<file path="config.mk">
export PLATFORM = asap7
export DESIGN_NAME = axis_rx_framer_flat
export DESIGN_NICKNAME = d
export VERILOG_FILES = /design/src/rtl/axis_rx_framer_pkg.sv /design/src/rtl/axis_rx_framer_if.sv /design/src/rtl/axis_rx_framer_fifo.sv /design/src/rtl/axis_rx_framer.sv /design/src/flat_wrapper.sv
export SDC_FILE = /design/constraint.sdc
export NUM_CORES = 1
export LEC_CHECK = 0
export ABC_AREA = 0
export BUFFER_PORTS_ARGS = -buffer_cell BUFx2_ASAP7_75t_R
export CORE_UTILIZATION = 60
export CORNER = BC
export DETAILED_ROUTE_END_ITERATION = 16
export PLACE_DENSITY_LB_ADDON = 0.25
export SYNTH_ARGS = -nofsm -noshare
export SYNTH_HDL_FRONTEND = slang
export SYNTH_HIERARCHICAL = 1
export SYNTH_MINIMUM_KEEP_SIZE = 0
export SYNTH_SLANG_ARGS = --single-unit
</file>
<file path="constraint.sdc">
# times in ps, capacitances in fF
create_clock -name clk -period 1470 [get_ports clk]
set_clock_uncertainty 5 [all_clocks]
set_input_delay 220.5 -clock clk [delete_from_list [all_inputs] [get_ports clk]]
set_output_delay 220.5 -clock clk [all_outputs]
set_load 0.5 [all_outputs]
</file>
<file path="src/rtl/axis_rx_framer_pkg.sv">
// Shared definitions for the readout-to-Zynq return path.
// Covers the frame header layout and the framer state encoding.
package qpix_axis_pkg;

  localparam int WORD_W = 32;
  localparam logic [7:0] FRAME_MAGIC = 8'hA5;

  localparam int MAGIC_MSB = 31;
  localparam int MAGIC_LSB = 24;
  localparam int SEQ_MSB   = 23;
  localparam int SEQ_LSB   = 16;
  localparam int LEN_MSB   = 15;
  localparam int LEN_LSB   = 0;

  typedef enum logic [1:0] {
    IDLE    = 2'd0,
    HEADER  = 2'd1,
    PAYLOAD = 2'd2
  } framer_state_e;

  function automatic logic [WORD_W-1:0] build_header(input logic [7:0] seq, input logic [15:0] len);
    logic [WORD_W-1:0] hdr;
    hdr = '0;
    hdr[MAGIC_MSB:MAGIC_LSB] = FRAME_MAGIC;
    hdr[SEQ_MSB:SEQ_LSB]     = seq;
    hdr[LEN_MSB:LEN_LSB]     = len;
    return hdr;
  endfunction

endpackage

</file>
<file path="src/rtl/axis_rx_framer_if.sv">
// Bundles the local write strobe and the outbound AXI-Stream channel.
// The master modport is the framer side; slave is the FSM/DMA side.
interface axis_rx_framer_if;
  import qpix_axis_pkg::*;

  logic [WORD_W-1:0] in_data;
  logic              in_valid;
  logic [WORD_W-1:0] m_axis_tdata;
  logic              m_axis_tlast;
  logic              m_axis_tvalid;
  logic              m_axis_tready;

  modport master (
    input  in_data, in_valid, m_axis_tready,
    output m_axis_tdata, m_axis_tlast, m_axis_tvalid
  );

  modport slave (
    output in_data, in_valid, m_axis_tready,
    input  m_axis_tdata, m_axis_tlast, m_axis_tvalid
  );

endinterface

</file>
<file path="src/rtl/axis_rx_framer_fifo.sv">
// Circular word buffer with first-word-fall-through head and a one-ahead peek,
// so the framer can register the next payload word on the same handshake that pops.
module rx_word_fifo #(
  parameter int DEPTH      = 16,
  parameter int DATA_WIDTH = 32
) (
  input  logic                    clk,
  input  logic                    rst,
  input  logic                    wr_en_i,
  input  logic [DATA_WIDTH-1:0]   wr_data_i,
  input  logic                    rd_en_i,
  output logic [$clog2(DEPTH):0]  level_o,
  output logic                    full_o,
  output logic                    empty_o,
  output logic [DATA_WIDTH-1:0]   head_o,
  output logic [DATA_WIDTH-1:0]   head_next_o
);

  localparam int AW = $clog2(DEPTH);

  logic [DATA_WIDTH-1:0] mem_q [DEPTH];
  logic [AW:0]           wr_ptr_q;
  logic [AW:0]           rd_ptr_q;
  logic [AW-1:0]         rdAddr;
  logic [AW-1:0]         rdAddrNext;
  logic                  wrOk;
  logic                  rdOk;

  assign wrOk       = wr_en_i & ~full_o;
  assign rdOk       = rd_en_i & ~empty_o;
  assign rdAddr     = rd_ptr_q[AW-1:0];
  assign rdAddrNext = rdAddr + AW'(1);

  always_ff @(posedge clk or posedge rst) begin
    if (rst) begin
      wr_ptr_q <= '0;
      rd_ptr_q <= '0;
    end else begin
      if (wrOk) wr_ptr_q <= wr_ptr_q + 1'b1;
      if (rdOk) rd_ptr_q <= rd_ptr_q + 1'b1;
    end
  end

  // Storage is left unreset; only pointer-qualified entries are ever observed.
  always_ff @(posedge clk) begin
    if (wrOk) mem_q[wr_ptr_q[AW-1:0]] <= wr_data_i;
  end

  assign level_o     = wr_ptr_q - rd_ptr_q;
  assign full_o      = (level_o == (AW+1)'(DEPTH));
  assign empty_o     = (wr_ptr_q == rd_ptr_q);
  assign head_o      = mem_q[rdAddr];
  assign head_next_o = mem_q[rdAddrNext];

endmodule

</file>
<file path="src/rtl/axis_rx_framer.sv">
// Buffers free-running readout words and ships them to the Zynq DMA as
// length-prefixed AXI-Stream frames, flushed on full frame or idle timeout.
module axis_rx_framer
  import qpix_axis_pkg::*;
#(
  parameter int DEPTH      = 16,
  parameter int DATA_WIDTH = 32,
  parameter int MAX_FRAME  = 8,
  parameter int TIMEOUT    = 1024
) (
  input  logic                    clk,
  input  logic                    rst,
  axis_rx_framer_if.master        bus,
  output logic [7:0]              frame_seq,
  output logic [15:0]             drop_cnt,
  output logic [$clog2(DEPTH):0]  buf_level
);

  localparam int LW = $clog2(DEPTH) + 1;
  localparam int TW = $clog2(TIMEOUT + 1);
  localparam logic [LW-1:0] MAX_LVL = LW'(MAX_FRAME);

  framer_state_e         state_q;
  logic [DATA_WIDTH-1:0] tdata_q;
  logic                  tvalid_q;
  logic                  tlast_q;
  logic [7:0]            seq_q;
  logic [15:0]           len_q;
  logic [15:0]           rem_q;
  logic [15:0]           drop_q;
  logic [TW-1:0]         tmo_q;
  logic [TW-1:0]         tmo_d;

  logic [LW-1:0]         level;
  logic                  full;
  logic                  empty;
  logic [DATA_WIDTH-1:0] head;
  logic [DATA_WIDTH-1:0] headNext;
  logic                  wrEn;
  logic                  popEn;
  logic                  frameFull;
  logic                  tmoHit;
  logic                  startFrame;
  logic [15:0]           lenNext;

  assign wrEn  = bus.in_valid & ~full;
  assign popEn = (state_q == PAYLOAD) & tvalid_q & bus.m_axis_tready;

  rx_word_fifo #(
    .DEPTH      (DEPTH),
    .DATA_WIDTH (DATA_WIDTH)
  ) u_fifo (
    .clk         (clk),
    .rst         (rst),
    .wr_en_i     (wrEn),
    .wr_data_i   (bus.in_data),
    .rd_en_i     (popEn),
    .level_o     (level),
    .full_o      (full),
    .empty_o     (empty),
    .head_o      (head),
    .head_next_o (headNext)
  );

  // The frame starts on the edge where the idle counter would reach TIMEOUT-1.
  always_comb begin
    frameFull  = (level >= MAX_LVL);
    tmoHit     = (TIMEOUT < 2) || (int'(tmo_q) >= TIMEOUT - 2);
    startFrame = (state_q == IDLE) && !empty && (frameFull || tmoHit);
    lenNext    = frameFull ? 16'(MAX_FRAME) : 16'(level);
    tmo_d      = '0;
    if ((state_q == IDLE) && !empty && !startFrame) tmo_d = tmo_q + 1'b1;
  end

  always_ff @(posedge clk or posedge rst) begin
    if (rst) begin
      tmo_q  <= '0;
      drop_q <= '0;
    end else begin
      tmo_q <= tmo_d;
      if (bus.in_valid && full && (drop_q != 16'hFFFF)) drop_q <= drop_q + 16'd1;
    end
  end

  always_ff @(posedge clk or posedge rst) begin
    if (rst) begin
      state_q  <= IDLE;
      tdata_q  <= '0;
      tvalid_q <= 1'b0;
      tlast_q  <= 1'b0;
      seq_q    <= '0;
      len_q    <= '0;
      rem_q    <= '0;
    end else begin
      case (state_q)
        IDLE: begin
          tdata_q  <= '0;
          tvalid_q <= 1'b0;
          tlast_q  <= 1'b0;
          if (startFrame) begin
            len_q   <= lenNext;
            state_q <= HEADER;
          end
        end
        HEADER: begin
          if (!tvalid_q) begin
            tdata_q  <= build_header(seq_q, len_q);
            tvalid_q <= 1'b1;
            tlast_q  <= 1'b0;
          end else if (bus.m_axis_tready) begin
            seq_q   <= seq_q + 8'd1;
            rem_q   <= len_q;
            tdata_q <= head;
            tlast_q <= (len_q == 16'd1);
            state_q <= PAYLOAD;
          end
        end
        PAYLOAD: begin
          // Head advances on the pop, so the word after it is what goes out next.
          if (bus.m_axis_tready) begin
            if (rem_q == 16'd1) begin
              tdata_q  <= '0;
              tvalid_q <= 1'b0;
              tlast_q  <= 1'b0;
              state_q  <= IDLE;
            end else begin
              rem_q   <= rem_q - 16'd1;
              tdata_q <= headNext;
              tlast_q <= (rem_q == 16'd2);
            end
          end
        end
        default: state_q <= IDLE;
      endcase
    end
  end

  assign bus.m_axis_tdata  = tdata_q;
  assign bus.m_axis_tvalid = tvalid_q;
  assign bus.m_axis_tlast  = tlast_q;
  assign frame_seq         = seq_q;
  assign drop_cnt          = drop_q;
  assign buf_level         = level;

endmodule

</file>
<file path="src/flat_wrapper.sv">
// flat-port wrapper written by rule: the top's interface ports become plain ports
module axis_rx_framer_flat import qpix_axis_pkg::*;
#(
  parameter int DEPTH      = 16,
  parameter int DATA_WIDTH = 32,
  parameter int MAX_FRAME  = 8,
  parameter int TIMEOUT    = 1024
)
  (clk, rst, frame_seq, drop_cnt, buf_level, bus_in_data, bus_in_valid, bus_m_axis_tready, bus_m_axis_tdata, bus_m_axis_tlast, bus_m_axis_tvalid);
  axis_rx_framer_if bus_i ();
  input  logic clk;
  input  logic rst;
  output logic [7:0] frame_seq;
  output logic [15:0] drop_cnt;
  output logic [$clog2(DEPTH):0] buf_level;
  input wire logic [$bits(bus_i.in_data)-1:0] bus_in_data;
  input wire logic [$bits(bus_i.in_valid)-1:0] bus_in_valid;
  input wire logic [$bits(bus_i.m_axis_tready)-1:0] bus_m_axis_tready;
  output wire logic [$bits(bus_i.m_axis_tdata)-1:0] bus_m_axis_tdata;
  output wire logic [$bits(bus_i.m_axis_tlast)-1:0] bus_m_axis_tlast;
  output wire logic [$bits(bus_i.m_axis_tvalid)-1:0] bus_m_axis_tvalid;
  assign bus_i.in_data = bus_in_data;
  assign bus_i.in_valid = bus_in_valid;
  assign bus_i.m_axis_tready = bus_m_axis_tready;
  assign bus_m_axis_tdata = bus_i.m_axis_tdata;
  assign bus_m_axis_tlast = bus_i.m_axis_tlast;
  assign bus_m_axis_tvalid = bus_i.m_axis_tvalid;
  axis_rx_framer #(.DEPTH(DEPTH), .DATA_WIDTH(DATA_WIDTH), .MAX_FRAME(MAX_FRAME), .TIMEOUT(TIMEOUT)) u_core (.clk(clk), .rst(rst), .bus(bus_i), .frame_seq(frame_seq), .drop_cnt(drop_cnt), .buf_level(buf_level));
endmodule
</file>
# After elaboration in Yosys (flattened, before gate mapping)
# Memories as Yosys holds them, arrays and structs flattened.
# Cells that the tools add are included.
[op_classes]
n_lt_le_gt_ge = 2
n_mux = 28
add_sub_neg = 8
eq_ne = 15
n_reduce_logical = 17
n_bitwise = 7
[op_table]
columns = ["op", "count"]
rows = [
  ["$mux 32", 4],
  ["$pmux 32 s3", 1],
  ["$mux 16", 4],
  ["$eq 16x1->1 const B", 2],
  ["$pmux 16 s2", 1],
  ["$add 16x1->16 const B", 1],
  ["$eq 16x2->1 const B", 1],
  ["$ne 16x16->1 const B", 1],
  ["$sub 16x1->16 const B", 1],
  ["$add 11x1->11 const B", 1],
  ["$ge 11x10->1 const B", 1],
  ["$mux 11", 1],
  ["$add 5x1->5 const B", 2],
  ["$mux 2", 5],
  ["$reduce_and 5->1", 2],
  ["$reduce_and 3->1", 3],
  ["$add 8x1->8 const B", 1],
  ["$mux 1", 8],
  ["$ne 2x2->1 const B", 4],
  ["$pmux 1 s3", 2],
  ["$pmux 2 s3", 1],
  ["$and 1x1->1", 5],
  ["$eq 5x5->1", 1],
  ["$eq 5x5->1 const B", 1],
  ["16 further kinds", 23],
]
[word_totals]
n_memories = 1
ff_bits = 113
output_inout_bits = 63
ram_bits = 512
wordCells = 89
inputBits = 36
[memory_table]
columns = ["name", "words", "width", "read_ports", "rd_ports_with_merged_regs", "write_ports", "line", "text"]
rows = [
  ["u_core.u_fifo.mem_q", 16, 32, 2, 0, 1, "axis_rx_framer_fifo.sv:21", "logic [DATA_WIDTH-1:0] mem_q [DEPTH];"],
]

# Depth between registers and ports, before layout
# Gate-level depths: netlist of run 1.
[depth]
ltp_word = 7
ltp_mapped = 23
ltp_nobuf = 14

# Cells and area by module
# Netlist of run 1, hierarchy kept.
[by_module_without_submodules]
columns = ["mod", "area_per_inst_um2", "seq_area_each_um2", "n_inst", "cells_per_inst"]
rows = [
  ["rx_word_fifo", 430.766, 153.090, 1, 3495],
  ["axis_rx_framer", 69.095, 34.117, 1, 463],
]

# Worst setup path after synthesis of run 1
# Ideal clock, no wire load.
[synth_path]
path_type = "reg2out"
start = "register u_core.u_fifo.rd_ptr_q[0]"
end = "output port buf_level[4]"
path_stages_with_launch = 13
t_required_ps = 1244.5
arrival_time_ps = 296.4
setup_slack_ps = 948.1
n_path_buf = 6
cell_sequence = "DFFASRHQNx1 BUFx2 INVx1 BUFx2 BUFx2 BUFx2 AND2x2 FAx1 AND2x2 AO221x1 AO32x1 BUFx6f BUFx4f"
[synth_via]
elab_chain_cells = 1
[synth_rtl]
columns = ["item", "line", "text"]
rows = [
  ["from (decl)", "axis_rx_framer_fifo.sv:23", "logic [AW:0] rd_ptr_q;"],
  ["from (signal assigned)", "axis_rx_framer_fifo.sv:40", "if (rdOk) rd_ptr_q <= rd_ptr_q + 1'b1;"],
  ["$sub 5x5->5", "axis_rx_framer_fifo.sv:49", "assign level_o = wr_ptr_q - rd_ptr_q;"],
  ["to (decl)", "flat_wrapper.sv:15", "output logic [$clog2(DEPTH):0] buf_level;"],
]
# No other way between the ends.

# Worst setup path in the final report of run 1
[layout_path]
start = "register u_core.u_fifo.rd_ptr_q[1]"
end = "memory u_core.u_fifo.mem_q[3][14]"
[layout_via]
elab_chain_cells = 7
[layout_rtl]
columns = ["item", "line", "text"]
rows = [
  ["$sub 5x5->5", "axis_rx_framer_fifo.sv:49", ""],
  ["$eq 5x5->1", "axis_rx_framer_fifo.sv:50", "assign full_o = (level_o == (AW+1)'(DEPTH));"],
  ["named net u_core.full", "axis_rx_framer.sv:35", "logic full;"],
  ["$not 1->1", "axis_rx_framer.sv:46", "assign wrEn = bus.in_valid & ~full;"],
  ["$and 1x1->1", "axis_rx_framer.sv:46", ""],
  ["named net u_core.wrEn", "axis_rx_framer.sv:39", "logic wrEn;"],
  ["$and 1x1->1", "axis_rx_framer_fifo.sv:29", "assign wrOk = wr_en_i & ~full_o;"],
  ["$mux 1", "axis_rx_framer_fifo.sv:46", "if (wrOk) mem_q[wr_ptr_q[AW-1:0]] <= wr_data_i;"],
  ["$mux 1 (not written as such)", "axis_rx_framer_fifo.sv:46", ""],
  ["to (decl)", "axis_rx_framer_fifo.sv:21", ""],
]
# The timed path passes the listed nets, and every way through them passes these cells.

==> results of run 1 <==
-- power by group through the flow --
stage                     combinational, uW  sequential [uW]  clock [uW]
after global routing                   2470             1440         525
final                                  2400             1430         509
after global placement                 2340             1450           0
after CTS                              2360             1420         509
after floorplan                        2130             1390           0
after detailed placement               2350             1440           0
-- area by class of cell --
class / instances / area, sq um / share of cell area [%]
multi-input cells: 2669 / 269 / 53.0
well taps: 266 / 7.76 / 1.52
flip-flops and latches: 612 / 187 / 36.8
repair buffers: 140 / 11.9 / 2.34
clock inverters: 14 / 1.28 / 0.252
clock buffers: 48 / 13.8 / 2.71
inverters: 294 / 13.0 / 2.55
tie cells: 100 / 4.37 / 0.860
-- metrics by stage --
stage	worst slack [ps]	power [uW]	instance area, sq um	utilization (%)	instances
after global placement	799	3790	493	59.7	4078
after global routing	757	4440	509	61.6	4143
final	767	4340	509	61.6	4143
after floorplan	948	3520	504	-	4056
after detailed placement	791	3800	493	59.8	4080
after CTS	793	4290	508	61.6	4142
-- sequential cells by signal, summed over array words and instances, names as in the netlist --
register,count
u_core/bus.m_axis_tdata,32
u_core/bus.m_axis_tlast,1
u_core/bus.m_axis_tvalid,1
u_core/drop_cnt,16
u_core/frame_seq,8
u_core/len_q,4
u_core/rem_q,16
u_core/state_q,2
u_core/tmo_q,10
u_core/u_fifo/mem_q,512
u_core/u_fifo/rd_ptr_q,5
u_core/u_fifo/wr_ptr_q,5
-- final timing paths --
check | to | slack [ps]
setup / recovery | u_core/u_fifo/mem_q[3][14] | 767
hold / removal | u_core/frame_seq[7] | 35
setup reg to reg | u_core/u_fifo/mem_q[3][14] | 767
hold reg to reg | u_core/frame_seq[7] | 35
max in group asynchronous | u_core/bus.m_axis_tdata[13] | 1171
min in group asynchronous | u_core/u_fifo/rd_ptr_q[3] | 161
-- worst reg2reg max path, delay by kind of cell, from the launching register on --
| kind | cells | stage delay [ps] |
|---|---|---|
| AOI/OAI and AO/OA | 4 | 190 |
| adders and majority gates | 1 | 62 |
| buffers and inverters | 2 | 77 |
| DFF | 1 | 88 |
| and+or+nand+nor | 6 | 268 |
-- per-layer routing --
layer | track usage (%) | vias up | share of wire (%)
M1 | - | 13312 | -
M2 | 36.1 | 20309 | 36
M3 | 30.0 | 2827 | 47
M4 | 4.72 | 205 | 15
M5 | 1.62 | 12 | 1.5
M6 | 0.208 | 0 | 0.28
M7 | 0 | - | 0
-- logic make-up (layout without fill, tap and decap cells) --
kind of cell | after synthesis | after routing
buffers and inverters | 675 | 496
adders and majority gates | 2 | 2
DFF | 612 | 612
xor gates and xnor gates | 39 | 39
and+or+nand+nor | 1164 | 1164
other | 2 | 100
AOI/OAI and AO/OA | 1464 | 1464
-- cell usage in the layout, fill, tap and decap left out, types with 35 or more instances in the layout --
cell / count
OA211x2: 304
TIEHIx1: 100
BUFx16f: 35
OR3x1: 115
NAND2x1: 715
AND3x1: 133
OAI21x1: 40
INVx1: 288
DFFHQNx1: 512
AO221x1: 44
OA222x2: 57
AOI21x1: 57
DFFASRHQNx1: 100
AO21x1: 269
OA21x2: 623
BUFx2: 100
AND2x2: 112
==> summary.md, run 1 <==
| Metric | Value |
|---|---|
| Status | finished clean |
| Critical Path RT | 1525 ps |
| Reg2reg path depth | 13 |
| Wire per inst | approximately 3.0 um |
| PwrDens | 8530 nW/um^2 |
| Clock sink count | a little over 600 |
| Post-synthesis adder-cell area fraction | 0.0817% |
| Hold Path Depth | 1 |
| CTS Buffer Depth | 3 |
| CP Launch Type | register |
| Crit Path Class | reg2reg |
| Mapped Cells | 3958 |
| XOR/XNOR share of the synthesized area | 1.26% |
| Antenna fix cells | 0 |
| Max VDD drop | between 3 and 4 mV |
| H-tree depth | 2 |
| Post-CTS Setup Inserts | 0 |
| Clock Tree Root | BUFx8 |
| CP cell instances | INVx3 > FAx1 > AND2x2 > AO221x1 > AO32x1 > AND2x2 > INVx1 > AND2x2 > AND3x1 > NAND2x1 > AO21x2 > NAND2x1 > OA21x2 |
| ANT nets after route | 0 |
| Synth top area share | 29.9% |
| Fin Hold WS | 34.6 ps |
| Leakage power | 0.309 uW |
| Post_cts resized | 0 |
| Largest family of logic cells by synthesized area | compound AO/OA/AOI/OAI gates |
| Initial Util | around three fifths |
| Site row count | 106 |
| Worst-path clk slew | 14 ps |
| Final period util | 47.8% |
| Yosys warning count | 34 |
| Sequential fraction of the synthesis area | about 37% |
| IO Pins | between 90 and 100 |
| Compound-Gate Fraction of Synth Area | 31.9% |
| Worst path bufs/invs | 2 |
| Worst R2R Start | u_core/u_fifo/rd_ptr_q[1] |
| Power Internal | 2690 uW |
| First-pass DRT Iterations | 4 |
| HPWL Detailed | 7050 um |
| Fin. Hold Viols | 0 |
| Routed M2 length | ~4400 um |
| Area leader, netlist | DFFHQNx1 |
| DRC Markers | 0 |
| Clock power share | 11.7% |
| Proportion of layout cells with a drive suffix above 1 | between 30% and 40% |
| Vias/cell | 8.85 |
| Gr usage total | between 10% and 20% |
| Area Overhead vs Synth | 1.76% |
| Unrepaired setup endpoints after global routing | no |
| Mapped Area | 500 sq um |
| Via Count | 36.7k |
| Area share of and/or/nand/nor cells after synthesis | around a fifth |
| M4 wire len | 1850 um |
| Flop pwr share | about 33% |
| Setup crit end kind | register |
| Max FO, Critical Path | 64 |
| Largest net degree at the start of global routing | 136 |
| Netlist cell types | 39 |
| Synth Register Bits | 612 |
| Slew @ Worst Pin | about 260 ps |
| Slew headroom | 18.9% |
| Combinational share of power | about 55% |
| Sw Share | a little under two fifths |
| Worst hold start | u_core/frame_seq[7] |
| Max_cap viols | 0 |
| CTS buffer count | 34 |
| Layout net count | 3889 |
| Die width | 30.9 um |
| Delay-heaviest family, CP | simple AND/OR/NAND/NOR gates |
| Post-CTS Hold Fix Bufs | 0 |
| NetSw | 1650 uW |
| Total gr overflow | 0 |
| Die Y | approximately 31 um |
| Setup-failing EPs final | 0 |
| Fin crit period | approximately 700 ps |
| Final RePlAce weighted congestion | 0.584 |
| Vias in the first global route | between 30k and 40k |
| First-pass GRT wire length | 18100 um |
| M3 wire length | roughly 5800 um |
| Worst setup path startpoint | u_core/u_fifo/rd_ptr_q[1] |
| Fmax | 1420 MHz |
| Synth top cells by count | 717 x NAND2x1, 623 x OA21x2, 512 x DFFHQNx1 |
| Iter 0 DRT Violations | 787 |
| PortBufs | 98 |
| Placeable core area | 825 sq um |
| Synth area leaders | DFFHQNx1 30%, OA21x2 13%, NAND2x1 13% |
| Arrival time at the worst endpoint | 757 ps |
| Clock Latency Late Sink | approximately 73 ps |
| CP max stage delay | roughly 110 ps |
| Die footprint | 953 sq um |
| Avg Cell Area, Syn | roughly 0.13 sq um |
| Slew Limit Fails | 0 |
| CTS tree | built |
| DRT Wirelength | 12300 um |
| Worst Hold Class | reg2reg |
| CP Depth | 13 |
| CP max-delay cell | AND3x1 |
| CP most frequent cell | AND2x2 |
| Top-count cell post-synth | NAND2x1 |
| Filler cells | 4397 |
| Setup TNS | 0 ps |
| Post-synth ARST share | 16.3% |
| Synth Flop Type | DFFHQNx1 |
Power figures use the tool's default switching activity.
==> run 2: changes to the inputs <==
==> constraint.sdc (replaced) <==
# times in ps, capacitances in fF
create_clock -name clk -period 695 [get_ports clk]
set_clock_uncertainty 5 [all_clocks]
set_input_delay 104.25 -clock clk [delete_from_list [all_inputs] [get_ports clk]]
set_output_delay 104.25 -clock clk [all_outputs]
set_load 0.5 [all_outputs]
==> run 2 against run 1 <==
The run now ends with max-slew violations unresolved; via count down 0.45%; design area about the same; clock power up 96%; core utilization about the same; count of clock-buffer cells in the layout up 6; largest power group unchanged; first-iteration DRC count up 24%; flip-flop and latch count unchanged; die area unchanged; critical path type unchanged.
==> summary.md, run 2 (same netlist as run 1, synthesis figures left out) <==
| Metric | Value |
|---|---|
| Final period util | 82.7% |
| Iter 0 DRT Violations | 975 |
| Largest net degree at the start of global routing | 151 |
| Unrepaired setup endpoints after global routing | no |
| First-pass DRT Iterations | 4 |
| Antenna fix cells | 0 |
| Via Count | 36.5k |
| Final core occ | between 60% and 70% |
| Wire per inst | 2.95 um |
| H-tree depth | 2 |
| Area Overhead vs Synth | 1.78% |
| Max FO, Critical Path | 64 |
| PnR worst setup slack | 120 ps |
| Clock Tree Root | BUFx8 |
| First-pass GRT wire length | between 15000 and 20000 um |
| Most frequent cells in the layout | 715 x NAND2x1, 623 x OA21x2, 512 x DFFHQNx1 |
| Slew headroom | -11.5% |
| Post-CTS Setup Inserts | 0 |
| Worst-path clk slew | 14 ps |
| Commonest non-fill, non-tap cell in the layout | NAND2x1 |
| Hold Path Depth | 1 |
| ANT nets after route | 0 |
| DRT Wirelength | 12300 um |
| CTS Buffer Depth | 3 |
| Arrival time at the worst endpoint | 628 ps |
| Fin crit period | roughly 570 ps |
| CP most frequent cell | AND2x2 |
| Crit Path Class | reg2reg |
| CP max stage delay | ~95 ps |
| Leakage power | 0.310 uW |
| Critical Path RT | 749 ps |
| Post_cts resized | 0 |
| IO Pins | 99 |
| Max VDD drop | approximately 6 mV |
| CTS tree | built |
| Initial Util | 60.6% |
| Placeable core area | 825 sq um |
| Clock sink count | 612 |
| Reg2reg path depth | 13 |
| Slew Limit Fails | 72 |
| Gr usage total | 14.8% |
| Placement Setup Slack | 140 ps |
| CP max-delay cell | AO21x2 |
| Reg2Reg Setup Slack | 120 ps |
| Setup crit end kind | register |
| CP cell instances | INVx2 > AND2x2 > FAx1 > NOR3x2 > AND2x2 > INVx1 > AND2x2 > AND3x1 > BUFx3 > NAND2x1 > AO21x2 > NAND2x1 > OA21x2 |
| Max FFs per register | roughly 510 |
| HPWL Detailed | roughly 7000 um |
| Status | finished with violations |
| Total gr overflow | 0 |
| PwrDens | between 15000 and 20000 nW/um^2 |
| Post-CTS Hold Fix Bufs | 0 |
| Max_cap viols | 0 |
| Site row count | 106 |
| DRC Markers | 0 |
| Final RePlAce weighted congestion | 0.583 |
| Die Y | 30.9 um |
| Slew @ Worst Pin | 357 ps |
| Fmax | 1740 MHz |
| PortBufs | 98 |
| Setup TNS | 0 ps |
| Die width | 30.9 um |
| Worst hold start | u_core/frame_seq[7] |
| Proportion of layout cells with a drive suffix above 1 | 36.5% |
| Fin. Hold Viols | 0 |
| Vias in the first global route | approximately 31k |
| CP Launch Type | register |
| R2R Path End | u_core/u_fifo/mem_q[9][13] |
| Violations in the final reports | max-slew violations |
| Layout net count | 3900 |
| Worst Hold Class | reg2reg |
| Worst R2R Start | u_core/u_fifo/rd_ptr_q[0] |
| Vias/cell | a little under 9 |
| Die footprint | 953 sq um |
| CTS buffer count | 34 |
| Clock Latency Late Sink | between 70 and 80 ps |
| WHS Endpoint | u_core/frame_seq[7] |
| Setup-failing EPs final | 0 |
## run 2: changes by cell type in the layout (fill, tap and decap cells not counted), sizes merged
cell / previous run / this run
BUF: 188 / 205
INV: 308 / 301
## run 2: per-layer routing
layer	GRT usage [%]	wire length, um
M2	36.9	4480
M6	0	12
M7	0	0
M5	1.45	162
M3	29.5	5760
M4	4.47	1840
## run 2: worst max-delay path, delay by kind of cell (launching register included)
family          cells  cell delay (ps)
flops               1               48
simple gates        7              212
compound gates      2              114
buf+inv             3               65
fa+ha+maj           1               85
## run 2: metrics by stage
stage	std cells	area [sq um]	total power, uW	hold WS (ps)
floorplan	4056	504	7440	33.3
global placement	4090	494	8010	34.4
detailed placement	4090	494	8030	35.5
CTS	4151	508	9010	35.7
global route	4153	509	9340	36.4
finish	4153	509	9120	35.8
## run 2: final cells by class
type	count	area (sq um)
clock buffer	54	13.1
clock inverter	7	0.554
fill	4390	317
inverter	294	13.0
multi-input combinational	2669	269
sequential	612	187
tap	266	7.76
tie	100	4.37
timing repair buffer	151	13.4
## run 2: how the worst max path moves through the flow
stage | endpoint | cells after the start | startpoint | slack (ps)
4_1_cts | u_core/u_fifo/mem_q[9][13] | 13 | u_core/u_fifo/rd_ptr_q[0] | 139
2_1_floorplan | u_core/u_fifo/mem_q[12][12] | 22 | u_core/u_fifo/rd_ptr_q[0] | 196
3_3_place_gp | u_core/u_fifo/mem_q[9][11] | 13 | u_core/u_fifo/rd_ptr_q[0] | 153
5_1_grt | u_core/bus.m_axis_tdata[15] | 12 | u_core/u_fifo/rd_ptr_q[1] | 99
3_5_place_dp | u_core/u_fifo/mem_q[9][15] | 13 | u_core/u_fifo/rd_ptr_q[0] | 140
6_report | u_core/u_fifo/mem_q[9][13] | 13 | u_core/u_fifo/rd_ptr_q[0] | 120
## run 2: power by group
group	internal, uW	switching [uW]
registers	2410	595
clock network	525	479
logic	2720	2390
total	5660	3460
==> run 3: changes to the inputs <==
==> constraint.sdc (replaced) <==
# times in ps, capacitances in fF
create_clock -name clk -period 530 [get_ports clk]
set_clock_uncertainty 5 [all_clocks]
set_input_delay 79.5 -clock clk [delete_from_list [all_inputs] [get_ports clk]]
set_output_delay 79.5 -clock clk [all_outputs]
set_load 0.5 [all_outputs]
==> run 3 against run 2 <==
The flow now finishes without violations; power rose by 32%; wire length rose by 2.9%; register-to-register slack got worse by 90 ps; clock power rose by 41%; largest cell class unchanged.
==> summary.md, run 3 (same netlist as run 1, synthesis figures left out) <==
| Metric | Value |
|---|---|
| Status | finished clean |
| M4 Track Usage GR | 4.55% |
| Setup crit end kind | register |
| First-pass DRT Iterations | 4 |
| Slew headroom | 11.5% |
| Clock Tree Root | BUFx8 |
| Antenna fix cells | 0 |
| Site row count | 106 |
| DRC Markers | 0 |
| Critical Path RT | 585 ps |
| Setup-failing EPs final | 0 |
| Slew @ Worst Pin | 283 ps |
| PwrDens | 23400 nW/um^2 |
| Worst-path clk slew | 15 ps |
| CTS tree | built |
| Final period util | 94.3% |
| Post_cts resized | 0 |
| R2R Path End | u_core/u_fifo/mem_q[11][16] |
| Die width | 30.9 um |
| Die footprint | between 900 and 1000 sq um |
| Proportion of layout cells with a drive suffix above 1 | 37.1% |
| CTS Buffer Depth | 3 |
| Reg2Reg Setup Slack | ~30 ps |
| Via Count | 37.0k |
| HPWL Detailed | around 7500 um |
| Arrival time at the worst endpoint | 555 ps |
| IO Pins | 99 |
| Max FO, Critical Path | 28 |
| Clock Latency Late Sink | 74 ps |
| Max VDD drop | 7.17 mV |
| Worst setup path startpoint | u_core/u_fifo/wr_ptr_q[0] |
| Post-CTS Setup Inserts | 0 |
| Die Y | about 31 um |
| Vias in the first global route | around 32k |
| H-tree depth | 2 |
| DRT Wirelength | around 13000 um |
| M3 Resource Use GR | roughly 31% |
| Vias/cell | 8.82 |
| Most used routing layer | M2 |
| Reg2reg path depth | 12 |
| Largest net degree at the start of global routing | 125 |
| CTS buffer count | 35 |
| GRT M2 Usage | 37.8% |
| Finished Layout Cells | around 4.2k |
| Fmax | 2000 MHz |
| Final RePlAce weighted congestion | a little under 0.6 |
| Fin crit period | 500 ps |
| Post-CTS Hold Fix Bufs | 0 |
| Iter 0 DRT Violations | 1127 |
| Wire per inst | 3.01 um |
| Area Overhead vs Synth | 2.74% |
| Filler cells | 4381 |
| Clock sink count | between 600 and 700 |
| Most frequent cells in the layout | 715 x NAND2x1, 623 x OA21x2, 512 x DFFHQNx1 |
| Setup crit end | u_core/u_fifo/mem_q[11][16] |
| Slew Limit Fails | 0 |
| CP Launch Type | register |
| Post-route cell area | 514 sq um |
| Total power | 12000 uW |
| Layout net count | roughly 3.9k |
| Fin. Hold Viols | 0 |
| Max FFs per register | 512 |
| ANT nets after route | 0 |
| First-pass GRT wire length | 18500 um |
| Crit Path Class | reg2reg |
| Max_cap viols | 0 |
| Worst Hold Class | in2async |
| Worst R2R Start | u_core/u_fifo/wr_ptr_q[0] |
| Setup TNS | 0 ps |
| Initial Util | approximately three fifths |
| Total gr overflow | 0 |
| Unrepaired setup endpoints after global routing | no |
| Fin Hold WS | ~18 ps |
| # placed instances | 4125 |
| PortBufs | 98 |
| Placeable core area | 825 sq um |
| Post-DP Area | around 500 sq um |
| Commonest non-fill, non-tap cell in the layout | NAND2x1 |
| Gr usage total | 15.4% |
| Leakage power | roughly 0.32 uW |
==> run 3: worst min-delay path by stage <==
| stage | startpoint | to | cells past startpoint |
|---|---|---|---|
| 2_1_floorplan | u_core/frame_seq[7] | u_core/frame_seq[7] | 1 |
| 3_3_place_gp | u_core/frame_seq[7] | u_core/frame_seq[7] | 1 |
| 3_5_place_dp | u_core/frame_seq[7] | u_core/frame_seq[7] | 1 |
| 4_1_cts | rst | u_core/u_fifo/rd_ptr_q[4] | 2 |
| 5_1_grt | rst | u_core/u_fifo/rd_ptr_q[2] | 2 |
| 6_report | rst | u_core/u_fifo/rd_ptr_q[4] | 2 |
==> run 3: final cells by class <==
| class | instances | area (sq um) | area share [%] |
|---|---|---|---|
| Timing Repair Buffer | 184 | 16.4 | 3.20 |
| Clock buffer | 55 | 14.3 | 2.79 |
| Inverter | 294 | 13.0 | 2.53 |
| Tie cell | 100 | 4.37 | 0.852 |
| Tap cell | 266 | 7.76 | 1.51 |
| Sequential cell | 612 | 187 | 36.5 |
| Multi-Input combinational cell | 2669 | 269 | 52.4 |
| Clock inverter | 7 | 1.11 | 0.216 |
==> run 3: report_power, final <==
part	internal, uW	switching (uW)	leakage [uW]
sequential	3160	779	0.0841
clock	765	649	0.0146
combinational	3540	3140	0.217
total	7460	4560	0.316
==> run 3: routing by layer <==
| metal | up-vias | wire length, um |
|---|---|---|
| M1 | 13399 | - |
| M2 | 20360 | 4500 |
| M3 | 2956 | 5980 |
| M4 | 229 | 1910 |
| M5 | 6 | 215 |
| M6 | 0 | 5 |
| M7 | - | 0 |
==> run 3: critical path, cell delays in order (launching register included) <==
cell and delay, ps:
DFFASRHQNx1 59, AND2x2 25, FAx1 82, NOR3x2 46
AND2x2 30, INVx1 8, AND2x2 20, AND3x1 57
NAND2x1 10, AO21x2 58, BUFx6f 34, NAND2x1 15
OA21x2 17
==> run 3: metrics by stage <==
| step | setup WS [ps] | util, % |
|---|---|---|
| 3_5_place_dp | 43.6 | 60.4 |
| 3_3_place_gp | 53.0 | 60.4 |
| 5_1_grt | 15.4 | 62.2 |
| 2_1_floorplan | 31.5 | - |
| 6_report | 30.4 | 62.2 |
| 4_1_cts | 44.9 | 62.2 |
